$ cat config.mk
export PLATFORM = asap7
export DESIGN_NAME = bp_update_scheduler_flat
export DESIGN_NICKNAME = d
export VERILOG_FILES = /design/src/rtl/bp_update_scheduler_if.sv /design/src/rtl/bp_update_scheduler.sv /design/src/flat_wrapper.sv
export SDC_FILE = /design/constraint.sdc
export NUM_CORES = 1
export LEC_CHECK = 0
export BUFFER_PORTS_ARGS = -buffer_cell BUFx2_ASAP7_75t_R
export CORE_ASPECT_RATIO = 1.75
export CORE_MARGIN = 2
export CORE_UTILIZATION = 48
export CORNER = WC
export DETAILED_ROUTE_END_ITERATION = 8
export MAX_ROUTING_LAYER = M5
export PLACE_DENSITY = 0.78
export SYNTH_ARGS = -nofsm -noshare
export SYNTH_HDL_FRONTEND = slang
export SYNTH_SLANG_ARGS = --single-unit
$ cat constraint.sdc
# times in ps, capacitances in fF
create_clock -name clk -period 400 [get_ports clk]
set_input_delay 80 -clock clk [delete_from_list [all_inputs] [get_ports clk]]
set_output_delay 80 -clock clk [all_outputs]
set_load 1 [all_outputs]
$ cat src/rtl/bp_update_scheduler_if.sv
// Bundle of lookup, resolved-update and PHT-port signals for bp_update_scheduler.
// The slave modport is the scheduler's view; master is the surrounding pipeline/PHT.
interface bp_update_scheduler_if #(
  parameter int IDX_W = 6
);
  logic              lk_valid;
  logic [31:0]       lk_pc;
  logic              lk_ready;
  logic              lk_rsp_valid;
  logic              lk_taken;

  logic              up_valid;
  logic [31:0]       up_pc;
  logic              up_taken;
  logic              up_ready;

  logic              pht_en;
  logic              pht_we;
  logic [IDX_W-1:0]  pht_addr;
  logic [1:0]        pht_wdata;
  logic [1:0]        pht_rdata;

  logic              busy;

  modport slave (
    input  lk_valid, lk_pc, up_valid, up_pc, up_taken, pht_rdata,
    output lk_ready, lk_rsp_valid, lk_taken, up_ready,
           pht_en, pht_we, pht_addr, pht_wdata, busy
  );

  modport master (
    output lk_valid, lk_pc, up_valid, up_pc, up_taken, pht_rdata,
    input  lk_ready, lk_rsp_valid, lk_taken, up_ready,
           pht_en, pht_we, pht_addr, pht_wdata, busy
  );
endinterface

$ cat src/rtl/bp_update_scheduler.sv
// Branch-predictor PHT update scheduler: arbitrates lookups against queued 2-bit counter updates.
// Optional feature macro BPS_STARVE_GUARD_EN adds a starvation counter that forces pending updates.
module bp_update_scheduler #(
  parameter int IDX_W      = 6,
  parameter int FIFO_DEPTH = 4,
  parameter int STARVE_MAX = 8
) (
  input  logic                 clk,
  input  logic                 reset,
  bp_update_scheduler_if.slave bus
);
  localparam int PTR_W = $clog2(FIFO_DEPTH);
  localparam int CNT_W = PTR_W + 1;

  typedef enum logic [1:0] {INIT, IDLE, UPD_WR} state_t;

  state_t           state;
  logic [IDX_W-1:0] init_cnt;
  logic [IDX_W-1:0] fifo_idx   [FIFO_DEPTH];
  logic             fifo_taken [FIFO_DEPTH];
  logic [PTR_W-1:0] wr_ptr;
  logic [PTR_W-1:0] rd_ptr;
  logic [CNT_W-1:0] count;
  logic [IDX_W-1:0] hold_idx;
  logic             hold_taken;
  logic             rsp_valid;

  logic [IDX_W-1:0] lk_idx;
  logic [IDX_W-1:0] up_idx;
  logic             full;
  logic             empty;
  logic             force_upd;
  logic             lk_grant;
  logic             up_grant;
  logic             push;
  logic             pop;

  logic             pht_en;
  logic             pht_we;
  logic [IDX_W-1:0] pht_addr;
  logic [1:0]       pht_wdata;

  logic             unused_pc_bits;

  function automatic logic [1:0] sat_next(input logic [1:0] c, input logic taken);
    if (taken) return (c == 2'b11) ? 2'b11 : c + 2'b01;
    else       return (c == 2'b00) ? 2'b00 : c - 2'b01;
  endfunction

  assign lk_idx = bus.lk_pc[IDX_W+1:2];
  assign up_idx = bus.up_pc[IDX_W+1:2];
  assign unused_pc_bits = ^{bus.lk_pc[31:IDX_W+2], bus.lk_pc[1:0],
                            bus.up_pc[31:IDX_W+2], bus.up_pc[1:0]};

  assign full  = (count == CNT_W'(FIFO_DEPTH));
  assign empty = (count == '0);

`ifdef BPS_STARVE_GUARD_EN
  localparam int SV_W = $clog2(STARVE_MAX + 1);
  logic [SV_W-1:0] starve_cnt;

  assign force_upd = full || (starve_cnt == SV_W'(STARVE_MAX));

  // Counts IDLE cycles in which a waiting update lost to a lookup.
  always_ff @(posedge clk or negedge reset) begin
    if (!reset) begin
      starve_cnt <= '0;
    end else if (up_grant) begin
      starve_cnt <= '0;
    end else if (lk_grant && !empty) begin
      starve_cnt <= starve_cnt + SV_W'(1);
    end
  end
`else
  assign force_upd = full;
`endif

  assign lk_grant = (state == IDLE) && bus.lk_valid && !force_upd;
  assign up_grant = (state == IDLE) && !empty && (!bus.lk_valid || force_upd);
  // A full queue refuses pushes even when it pops in the same cycle.
  assign push     = bus.up_valid && !full;
  assign pop      = up_grant;

  // PHT port: INIT sweep, lookup/update reads in IDLE, read-modify-write completion in UPD_WR.
  always_comb begin
    pht_en    = 1'b0;
    pht_we    = 1'b0;
    pht_addr  = '0;
    pht_wdata = 2'b00;
    unique case (state)
      INIT: begin
        pht_en    = 1'b1;
        pht_we    = 1'b1;
        pht_addr  = init_cnt;
        pht_wdata = 2'b01;
      end
      IDLE: begin
        if (lk_grant) begin
          pht_en   = 1'b1;
          pht_addr = lk_idx;
        end else if (up_grant) begin
          pht_en   = 1'b1;
          pht_addr = fifo_idx[rd_ptr];
        end
      end
      UPD_WR: begin
        pht_en    = 1'b1;
        pht_we    = 1'b1;
        pht_addr  = hold_idx;
        pht_wdata = sat_next(bus.pht_rdata, hold_taken);
      end
      default: ;
    endcase
    if (!reset) begin
      pht_en    = 1'b0;
      pht_we    = 1'b0;
      pht_addr  = '0;
      pht_wdata = 2'b00;
    end
  end

  assign bus.pht_en       = pht_en;
  assign bus.pht_we       = pht_we;
  assign bus.pht_addr     = pht_addr;
  assign bus.pht_wdata    = pht_wdata;
  assign bus.lk_ready     = lk_grant;
  assign bus.lk_rsp_valid = rsp_valid;
  assign bus.lk_taken     = rsp_valid & bus.pht_rdata[1];
  assign bus.up_ready     = !full;
  assign bus.busy         = (state == INIT) || !empty;

  always_ff @(posedge clk) begin
    if (push) begin
      fifo_idx[wr_ptr]   <= up_idx;
      fifo_taken[wr_ptr] <= bus.up_taken;
    end
  end

  // Main FSM plus queue pointers, holding register and lookup response flag.
  always_ff @(posedge clk or negedge reset) begin
    if (!reset) begin
      state      <= INIT;
      init_cnt   <= '0;
      wr_ptr     <= '0;
      rd_ptr     <= '0;
      count      <= '0;
      hold_idx   <= '0;
      hold_taken <= 1'b0;
      rsp_valid  <= 1'b0;
    end else begin
      rsp_valid <= lk_grant;
      if (push) wr_ptr <= wr_ptr + PTR_W'(1);
      if (pop)  rd_ptr <= rd_ptr + PTR_W'(1);
      unique case ({push, pop})
        2'b10:   count <= count + CNT_W'(1);
        2'b01:   count <= count - CNT_W'(1);
        default: ;
      endcase
      unique case (state)
        INIT: begin
          init_cnt <= init_cnt + IDX_W'(1);
          if (init_cnt == '1) state <= IDLE;
        end
        IDLE: begin
          if (up_grant) begin
            hold_idx   <= fifo_idx[rd_ptr];
            hold_taken <= fifo_taken[rd_ptr];
            state      <= UPD_WR;
          end
        end
        UPD_WR:  state <= IDLE;
        default: state <= INIT;
      endcase
    end
  end
endmodule

$ cat src/flat_wrapper.sv
// flat-port wrapper written by rule: the top's interface ports become plain ports
module bp_update_scheduler_flat 
#(
  parameter int IDX_W      = 6,
  parameter int FIFO_DEPTH = 4,
  parameter int STARVE_MAX = 8
)
  (clk, reset, bus_lk_valid, bus_lk_pc, bus_up_valid, bus_up_pc, bus_up_taken, bus_pht_rdata, bus_lk_ready, bus_lk_rsp_valid, bus_lk_taken, bus_up_ready, bus_pht_en, bus_pht_we, bus_pht_addr, bus_pht_wdata, bus_busy);
  bp_update_scheduler_if #(.IDX_W(IDX_W)) bus_i ();
  input  logic clk;
  input  logic reset;
  input wire logic [$bits(bus_i.lk_valid)-1:0] bus_lk_valid;
  input wire logic [$bits(bus_i.lk_pc)-1:0] bus_lk_pc;
  input wire logic [$bits(bus_i.up_valid)-1:0] bus_up_valid;
  input wire logic [$bits(bus_i.up_pc)-1:0] bus_up_pc;
  input wire logic [$bits(bus_i.up_taken)-1:0] bus_up_taken;
  input wire logic [$bits(bus_i.pht_rdata)-1:0] bus_pht_rdata;
  output wire logic [$bits(bus_i.lk_ready)-1:0] bus_lk_ready;
  output wire logic [$bits(bus_i.lk_rsp_valid)-1:0] bus_lk_rsp_valid;
  output wire logic [$bits(bus_i.lk_taken)-1:0] bus_lk_taken;
  output wire logic [$bits(bus_i.up_ready)-1:0] bus_up_ready;
  output wire logic [$bits(bus_i.pht_en)-1:0] bus_pht_en;
  output wire logic [$bits(bus_i.pht_we)-1:0] bus_pht_we;
  output wire logic [$bits(bus_i.pht_addr)-1:0] bus_pht_addr;
  output wire logic [$bits(bus_i.pht_wdata)-1:0] bus_pht_wdata;
  output wire logic [$bits(bus_i.busy)-1:0] bus_busy;
  assign bus_i.lk_valid = bus_lk_valid;
  assign bus_i.lk_pc = bus_lk_pc;
  assign bus_i.up_valid = bus_up_valid;
  assign bus_i.up_pc = bus_up_pc;
  assign bus_i.up_taken = bus_up_taken;
  assign bus_i.pht_rdata = bus_pht_rdata;
  assign bus_lk_ready = bus_i.lk_ready;
  assign bus_lk_rsp_valid = bus_i.lk_rsp_valid;
  assign bus_lk_taken = bus_i.lk_taken;
  assign bus_up_ready = bus_i.up_ready;
  assign bus_pht_en = bus_i.pht_en;
  assign bus_pht_we = bus_i.pht_we;
  assign bus_pht_addr = bus_i.pht_addr;
  assign bus_pht_wdata = bus_i.pht_wdata;
  assign bus_busy = bus_i.busy;
  bp_update_scheduler #(.IDX_W(IDX_W), .FIFO_DEPTH(FIFO_DEPTH), .STARVE_MAX(STARVE_MAX)) u_core (.clk(clk), .reset(reset), .bus(bus_i));
endmodule
# [After elaboration in Yosys (flattened, before gate mapping)]
# Memories as Yosys holds them, arrays and structs flattened. A register that Yosys moved wholly into a read port is not among the register bits.
# Cells that the tools add are included.
[totals] n_memories=2 rom_bits=0 regBits=22 ramBits=28 in_bits=71 latchBits=0 out_inout_bits=15
[op_classes] multipliers=0 n_div=0 shifts=0 order_cmp=0 n_mux=21 eq_ne=9 n_reduce_logical=18 addsub=7 bitwise_logic=1
[memory_table] memory="u_core.fifo_idx" depth=4 width=6 read_ports=1 rd_clocked_by_memory_dff=0 write_ports=1 line="bp_update_scheduler.sv:19" source="logic [IDX_W-1:0] fifo_idx [FIFO_DEPTH];"
[memory_table] memory="u_core.fifo_taken" depth=4 width=1 read_ports=1 rd_clocked_by_memory_dff=1 write_ports=1 line="bp_update_scheduler.sv:20" source="logic fifo_taken [FIFO_DEPTH];"
[op_table] op="6-bit two-way mux" n=3
[op_table] op="6-bit one-hot mux with 3 select lines" n=1
[op_table] op="2-bit two-way mux" n=6
[op_table] op="1-bit two-way mux" n=7
[op_table] op="2-bit by 1-bit adder with 2-bit output (second input constant)" n=3
[op_table] op="6-bit by 1-bit adder with 6-bit output (second input constant)" n=1
[op_table] op="2-bit == test (second input constant)" n=3
[op_table] op="6-bit == test (second input constant)" n=1
[op_table] op="2-bit one-hot mux with 3 select lines" n=1
[op_table] op="3-bit one-hot mux with 2 select lines" n=1
[op_table] op="1-bit logical AND" n=5
[op_table] op="2-bit by 1-bit == test with 1-bit output (second input constant)" n=2
[op_table] op="1-bit logical NOT" n=4
[op_table] op="2-bit logical NOT" n=2
[op_table] op="2-bit one-hot mux with 2 select lines" n=1
[op_table] op="2-bit AND reduction" n=2
[op_table] op="3-bit by 1-bit adder with 3-bit output (second input constant)" n=1
[op_table] op="3-bit == test (second input constant)" n=1
[op_table] op="3-bit logical NOT" n=1
[op_table] op="3-bit by 1-bit subtractor with 3-bit output (second input constant)" n=1
[op_table] op="1-bit logical OR" n=2
[op_table] op="2-bit by 1-bit inequality test with 1-bit output (second input constant)" n=1
[op_table] op="2-bit inequality test (second input constant)" n=1
[op_table] op="1-bit one-hot mux with 2 select lines" n=1
[op_table] op="4 further kinds" n=4

# [Logic depth before layout (Yosys ltp)]
# Gate-level depths: netlist (run 1).
[logic_depth] depth_word=8 ltp_mapped=6 depth_no_buf=5

# [Least setup slack after synthesis (run 1)]
# No wires, ideal clock.
[synth_timing] path_kind="reg2out" from="register u_core.count[0]" to="output bus_pht_addr[0]" setup_slack_ps=-19.2 required_time_ps=320.0 arrival_time_ps=339.2 stages_incl_launch_ff=6 path_cell_list="DFFASRHQNx1 > NAND2x1 > AOI21x1 > BUFx6f > OA211x2 > OA31x2"
[synth_via] elab_chain_cells=8 word_cells_on_any_way=12 classes_between="1 x eq/ne; 4 x mux; 7 x reduce/logical"
[synth_lines] item="start: declaration" line="bp_update_scheduler.sv:23" source="logic [CNT_W-1:0] count;"
[synth_lines] item="start signal: assignment" line="bp_update_scheduler.sv:155" source="2'b10: count <= count + CNT_W'(1);"
[synth_lines] item="start signal: assignment" line="bp_update_scheduler.sv:156" source="2'b01: count <= count - CNT_W'(1);"
[synth_lines] item="3-bit logical NOT" line="bp_update_scheduler.sv:56" source="assign empty = (count == '0);"
[synth_lines] item="1-bit logical NOT" line="bp_update_scheduler.sv:79" source="assign up_grant = (state == IDLE) && !empty && (!bus.lk_valid || force_upd);"
[synth_lines] item="1-bit logical AND (2 in a row)" line="bp_update_scheduler.sv:79"
[synth_lines] item="6-bit two-way mux" line="bp_update_scheduler.sv:101" source="end else if (up_grant) begin"
[synth_lines] item="6-bit two-way mux *" line="bp_update_scheduler.sv:98" source="if (lk_grant) begin"
[synth_lines] item="6-bit one-hot mux with 3 select lines *" line="bp_update_scheduler.sv:90" source="unique case (state)"
[synth_lines] item="6-bit two-way mux *" line="bp_update_scheduler.sv:114" source="if (!reset) begin"
[synth_lines] item="end: declaration" line="flat_wrapper.sv:24" source="output wire logic [$bits(bus_i.pht_addr)-1:0] bus_pht_addr;"
# Mark *: on every way between the ends. The rest lies on a longest branch, timed or not.

# [Worst setup path after layout (run 1)]
[layout_timing] from="register u_core.rd_ptr[0]" to="output bus_pht_addr[5]"
[layout_via] elab_chain_cells=5
[layout_lines] item="start: declaration" line="bp_update_scheduler.sv:22" source="logic [PTR_W-1:0] rd_ptr;"
[layout_lines] item="start signal: assignment" line="bp_update_scheduler.sv:153" source="if (pop) rd_ptr <= rd_ptr + PTR_W'(1);"
[layout_lines] item="memory read 4 x 6 bit"
[layout_lines] item="6-bit two-way mux" line="bp_update_scheduler.sv:101"
[layout_lines] item="6-bit two-way mux" line="bp_update_scheduler.sv:98"
[layout_lines] item="6-bit one-hot mux with 3 select lines" line="bp_update_scheduler.sv:90"
[layout_lines] item="6-bit two-way mux" line="bp_update_scheduler.sv:114"
# No other way between the ends.

==> results of run 1 <==
-- state kept, by name, summed over array words and instances (netlist names) --
| register | count |
|---|---|
| u_core.hold_taken | 1 |
| u_core.hold_idx | 6 |
| u_core.init_cnt | 6 |
| u_core.bus.lk_rsp_valid | 1 |
| u_core.rd_ptr | 2 |
| u_core.wr_ptr | 2 |
| u_core.state | 2 |
| u_core.count | 3 |
| u_core.fifo_taken | 4 |
| u_core.fifo_idx | 24 |
-- report_power, final --
group | internal [mW] | total, mW | switching [mW]
registers | 0.217 | 0.261 | 0.0438
clock network | 0.0483 | 0.0858 | 0.0375
logic | 0.233 | 0.415 | 0.181
-- final cells by class --
type                    count  share of cell area, %
flip-flops and latches     51                   34.0
repair buffers             75                   13.3
well taps                  86                   5.05
clock buffers               8                   2.50
tie cells                  23                   2.03
inverters                  46                   4.20
multi-input cells         186                   39.0
-- worst paths after layout --
kind                       slack [ps]               endpoint                   from
min in group clk                   29  u_core.fifo_idx[1][1]           bus_up_pc[3]
min reg2reg                        96  u_core.fifo_idx[2][0]  u_core.fifo_idx[2][0]
max                              -123        bus_pht_addr[5]       u_core.rd_ptr[0]
max reg2reg                       0.7        u_core.count[0]        u_core.count[1]
min                                 8     u_core.init_cnt[1]                  reset
max in group asynchronous         234        u_core.count[1]                  reset
-- cells by family after synthesis --
family / Yosys count / share of synthesized area (%)
AOI/OAI and AO/OA: 90 / 23.8
and+or+nand+nor: 81 / 18.6
buffers and inverters: 62 / 9.50
DFF: 51 / 42.8
xor gates and xnor gates: 11 / 4.47
adders and majority gates: 2 / 0.665
other: 1 / 0.111
-- layer usage --
metal	GRT usage, %	part of all wire (%)
M7	-	0
M6	-	0
M5	1.51	2.0
M4	1.92	6.0
M3	13.0	57
M2	9.78	34
-- layout by cell type (no fill, tap or decap) --
cell         count
OA211x2         23
AND3x2           1
AND3x1          25
DFFHQNx1        28
AND2x2           6
NOR2x1           2
BUFx10           1
OR3x1            7
XOR2x2           3
OR4x1            2
INVx4            1
XNOR2x2          8
DFFASRHQNx1     23
AO21x2           2
NAND2x2          4
TIEHIx1         23
BUFx3           13
OA31x2           1
AND2x4           1
AND4x2           1
OAI21x1          1
INVx1           43
BUFx4            5
MAJx2            2
BUFx6f          13
OA21x2          10
INVx2            2
AND5x1           1
AND2x6           1
BUFx2           50
AND3x4           1
NAND2x1         27
OR2x2            2
AO33x2           5
AOI21x1         10
BUFx24           1
AO21x1          40
-- through the flow --
| stage | instances | setup TNS (ps) |
|---|---|---|
| global route | 475 | -1196 |
| finish | 475 | -962 |
| floorplan | 320 | -99.8 |
| detailed placement | 450 | -188 |
| global placement | 450 | -192 |
| CTS | 466 | -1031 |
-- repair_timing --
| action | 4_1_cts | 5_1_grt |
|---|---|---|
| resized for setup | 20 | 12 |
| pin swaps | 5 | 5 |
| gates cloned | 1 | 1 |
| hold buffers | 1 | 0 |
| setup buffers | 7 | 8 |
| endpoints found under the setup margin | 13 | 26 |
| hold endpoints to repair | 5 | 0 |
==> out/metrics.csv, run 1 <==
stage,metric,value,unit
status,status,"finished, violations left",
status,violated checks,setup timing,
grt,largest net degree at the start of global routing,17,
clock_tree,Max clock buf depth,2,
finish,filler cell count,429,
die,die area,174,sq um
sta,Max-slew headroom,66.5,%
clock_tree,register clock-pin slew on the reported worst setup and hold paths,44,ps
worst_setup_path,CP bufs+invs,2,
die,Starting Density,50.3,%
die,DIE HEIGHT,16.0,um
sta,final setup margin,-123,ps
grt,Overall Global Routing Usage,7.14,%
clock_tree,clk sink count,51,
worst_setup_path,worst-path cell chain,"BUFx6f, NAND2x1, OA211x2, OA211x2, OA21x2, BUFx2",
logic_synthesis,Ys Warns,1,
place,placed cell area,45.9,sq um
power,Static Leak,534,nW
place,GPL Wtd Cong,0.659,
route,M4 wire length,48,um
route,M3 wire length,458,um
worst_setup_path,most frequent CP cell,OA211x2,
worst_setup_path,Crit path depth,6,
route,total number of vias,2818,
sta,RSZ-0062 raised after global routing,true,
sta,worst clock skew,6.57,ps
logic_synthesis,"FF+latch count, synth",51,
power,Max VDD drop,5.21,mV
die,# rows,43,
sta,Hold WS,7.84,ps
route,WL final,798,um
logic_synthesis,synthesized instance count,298,
die,num ports,86,
route,DR WL/cell,1.68,um
job,max-cap viol count,0,
finish,final instance area,49.7,sq um
logic_synthesis,Yosys top cell area share,22.1,%
sta,Max Slew Vio Count,0,
logic_synthesis,ys async rst share,45.1,%
logic_synthesis,Main synth FF type,DFFHQNx1,
finish,register area,16.9,sq um
route,Iter 0 DRT Violations,70,
sta,Final setup viols,12,
place,dpl hpwl,607,um
logic_synthesis,Post-Syn Area,39.4,sq um
clock_tree,Worst-Skew Late Latency,86,ps
sta,transition time of the tightest slew-check pin,107,ps
sta,Final Hold Viols,0,
finish,antenna cells,0,
route,M2 wire length,275,um
route,DRC,0,
worst_setup_path,crit path capture type,primary output,
clock_tree,CTS tree,built,
place,I/O Buffers,33,
finish,"Net count, final",459,
logic_synthesis,post-synth top area cell,DFFASRHQNx1,
logic_synthesis,Synth area leaders,"DFFASRHQNx1, DFFHQNx1, AO21x1",
worst_setup_path,slowest cell on the critical path,DFFASRHQNx1,
power,power per cell area,15300,nW/um^2
worst_setup_path,CP required,320,ps
sta,Fmax,1.91,GHz
sta,Final min period,523,ps
worst_setup_path,CP top delay family,compound AO/OA/AOI/OAI gates,
clock_tree,H-tree levels,2,
clock_tree,CTS buffer count,5,
worst_setup_path,Startpoint Class,flip-flop,
sta,Tcrit/Tclk final,131,%
finish,footprint of the multi-input gates,19.3,sq um
route,via-per-instance ratio,5.93,
finish,ratio of cells with drive above 1 in the final layout,40.4,%
logic_synthesis,sequential fraction of the synthesis area,42.8,%
route,Pre-antenna DRT Iters,4,
die,Core Box Area,78.4,sq um
grt,Overflow after GRT,0,
worst_setup_path,worst-path fanout max,14,
logic_synthesis,"count leader, synth",INVx1,
finish,Syn-to-layout area delta,25.9,%
route,Final ANT Viol Nets,0,
worst_setup_path,CP Data Arrival Time,443,ps
logic_synthesis,Synth cell types,31,
worst_setup_path,R2R depth,6,
worst_setup_path,crit path kind,flip-flop to primary output,
finish,fin util,63.4,%
place,DP Worst Slack,-34.5,ps
logic_synthesis,Synth Area per Inst,0.132,sq um
min_path,hold crit path type,input pin to async pin,
worst_setup_path,"slowest stage delay, CP",113,ps
grt,first-pass GRT wire length,1.26,mm
clock_tree,CTS Root Cell,BUFx4,
power,Pwr Total,0.762,mW
grt,number of global-route vias before repair,2657,
die,chip width,10.9,um
logic_synthesis,commonest cells in the netlist,"INVx1, AO21x1, NAND2x1, DFFHQNx1, AND3x1",
(Power assumes the default switching activity.)
==> run 2, diff against run 1 <==
--- a/config.mk
+++ b/config.mk
@@ -13,6 +13,7 @@
 export DETAILED_ROUTE_END_ITERATION = 8
 export MAX_ROUTING_LAYER = M5
 export PLACE_DENSITY = 0.78
+export SKIP_CTS_REPAIR_TIMING = 1
 export SYNTH_ARGS = -nofsm -noshare
 export SYNTH_HDL_FRONTEND = slang
 export SYNTH_SLANG_ARGS = --single-unit
==> out/metrics.csv, run 2 (synthesis gave the netlist of run 1 again) <==
stage,metric,value,unit
status,status,"finished, violations left",
status,violated checks,setup timing,
worst_setup_path,CP bufs+invs,2,
finish,most frequent cells in the layout,"BUFx2, INVx1, AO21x1",
die,DIE HEIGHT,16.0,um
route,Iter 0 DRT Violations,58,
sta,Final Hold Viols,0,
power,Int Power,0.489,mW
sta,Max Slew Vio Count,0,
grt,busiest grt layer,M3,
finish,ratio of cells with drive above 1 in the final layout,39.6,%
worst_setup_path,CP top delay family,compound AO/OA/AOI/OAI gates,
finish,"Net count, final",456,
die,die area,174,sq um
sta,Final setup viols,30,
finish,Syn-to-layout area delta,24.6,%
sta,RSZ-0062 raised after global routing,true,
route,DRC,0,
power,sequential fraction of design power,34.7,%
clock_tree,H-tree levels,2,
finish,filler cell count,429,
power,Comb power frac,53.8,%
place,GPL Wtd Cong,0.659,
sta,Fmax,1.92,GHz
route,Final ANT Viol Nets,0,
power,Max VDD drop,5.13,mV
worst_setup_path,worst-path fanout max,14,
route,Pre-antenna DRT Iters,4,
clock_tree,CTS tree,built,
route,WL final,802,um
grt,largest net degree at the start of global routing,17,
die,chip width,10.9,um
grt,number of global-route vias before repair,2589,
die,num ports,86,
worst_setup_path,"slowest stage delay, CP",113,ps
worst_setup_path,slowest cell on the critical path,DFFASRHQNx1,
power,Net Sw Frac,34.7,%
sta,worst clock skew,6.95,ps
worst_setup_path,CP Data Arrival Time,441,ps
finish,antenna cells,0,
worst_setup_path,CP required,320,ps
clock_tree,register clock-pin slew on the reported worst setup and hold paths,44,ps
finish,max reg flops,24,
grt,first-pass GRT wire length,1.20,mm
route,DR WL/cell,1.70,um
finish,Top Registers,"u_core.fifo_idx (24), u_core.hold_idx (6), u_core.init_cnt (6)",
worst_setup_path,most frequent CP cell,OA211x2,
clock_tree,Max clock buf depth,2,
grt,Overall Global Routing Usage,6.83,%
sta,transition time of the tightest slew-check pin,107,ps
job,max-cap viol count,0,
sta,final setup TNS,-1244,ps
clock_tree,CTS buffer count,5,
power,sw power,0.260,mW
grt,M4 Use GR,1.74,%
grt,M3 Use GR,12.2,%
place,I/O Buffers,33,
finish,largest reg by FF count,u_core.fifo_idx,
clock_tree,Worst-Skew Late Latency,86,ps
grt,M2 usage,9.68,%
finish,fin util,62.7,%
sta,Max-slew headroom,66.7,%
power,Clock power frac,11.4,%
worst_setup_path,crit path kind,flip-flop to primary output,
sta,Final min period,521,ps
die,Starting Density,50.3,%
power,power per cell area,15200,nW/um^2
place,placed cell count,450,
grt,Overflow after GRT,0,
route,via-per-instance ratio,5.99,
finish,most common library cell in the layout ignoring fill and taps,BUFx2,
finish,post-route insts no fill,472,
worst_setup_path,crit path capture type,primary output,
worst_setup_path,Startpoint Class,flip-flop,
worst_setup_path,worst-path cell chain,"BUFx6f, NAND2x1, OA211x2, OA211x2, OA21x2, BUFx2",
place,dpl hpwl,607,um
route,total number of vias,2825,
min_path,hold crit path type,input pin to async pin,
power,Static Leak,524,nW
die,# rows,43,
sta,Tcrit/Tclk final,130,%
clock_tree,CTS Root Cell,BUFx4,
sta,final setup margin,-121,ps
clock_tree,clk sink count,51,
die,Core Box Area,78.4,sq um
==> run 2: worst reg2reg max path: stages, from the launching register on <==
cell	delay [ps]
DFFASRHQNx1	121
NAND2x2	49
BUFx2	40
BUFx6f	24
OA211x2	62
BUFx6f	41
AND3x1	36
AO21x1	25
==> run 2: layout make-up <==
class / instances / area, sq um / area share, %
tie cells: 23 / 1.01 / 2.05
well taps: 86 / 2.51 / 5.10
multi-input cells: 186 / 19.2 / 39.2
clock buffers: 8 / 1.24 / 2.52
flip-flops and latches: 51 / 16.9 / 34.4
repair buffers: 72 / 6.14 / 12.5
inverters: 46 / 2.11 / 4.30
==> run 2: worst paths after layout <==
path / endpoint / slack (ps) / cells past startpoint / from
max in group asynchronous: u_core.count[1] / 234 / 4 / reset
worst max register to register: u_core.fifo_idx[2][1] / -16 / 7 / u_core.count[0]
min in group clk: u_core.fifo_idx[1][2] / 30 / 2 / bus_up_pc[4]
worst min register to register: u_core.fifo_idx[3][1] / 96 / 2 / u_core.fifo_idx[3][1]
worst min-delay path: u_core.init_cnt[1] / 8 / 2 / reset
worst max-delay path: bus_pht_addr[5] / -121 / 6 / u_core.rd_ptr[0]
==> run 2: power groups by stage <==
stage / clock network (mW) / registers, mW / logic, mW
global route: 0.0894 / 0.264 / 0.423
global placement: 0 / 0.264 / 0.362
floorplan: 0 / 0.261 / 0.311
detailed placement: 0 / 0.266 / 0.367
finish: 0.0855 / 0.260 / 0.403
CTS: 0.0865 / 0.261 / 0.369
==> run 2: through the flow <==
step	instance area (sq um)	hold WS, ps	power, mW	worst slack (ps)
after detailed placement	45.9	84.7	0.633	-34.5
final	49.1	8.24	0.749	-121
after global routing	49.1	4.41	0.777	-137
after CTS	47.2	-16.3	0.716	-135
after global placement	45.9	84.7	0.627	-35.5
after floorplan	40.4	51.8	0.572	-19.2
==> run 2: per-layer routing <==
layer	vias up	routed length, um
M1	1159	-
M2	1543	277
M3	109	462
M4	14	46
M5	0	15
M6	0	0
M7	-	0
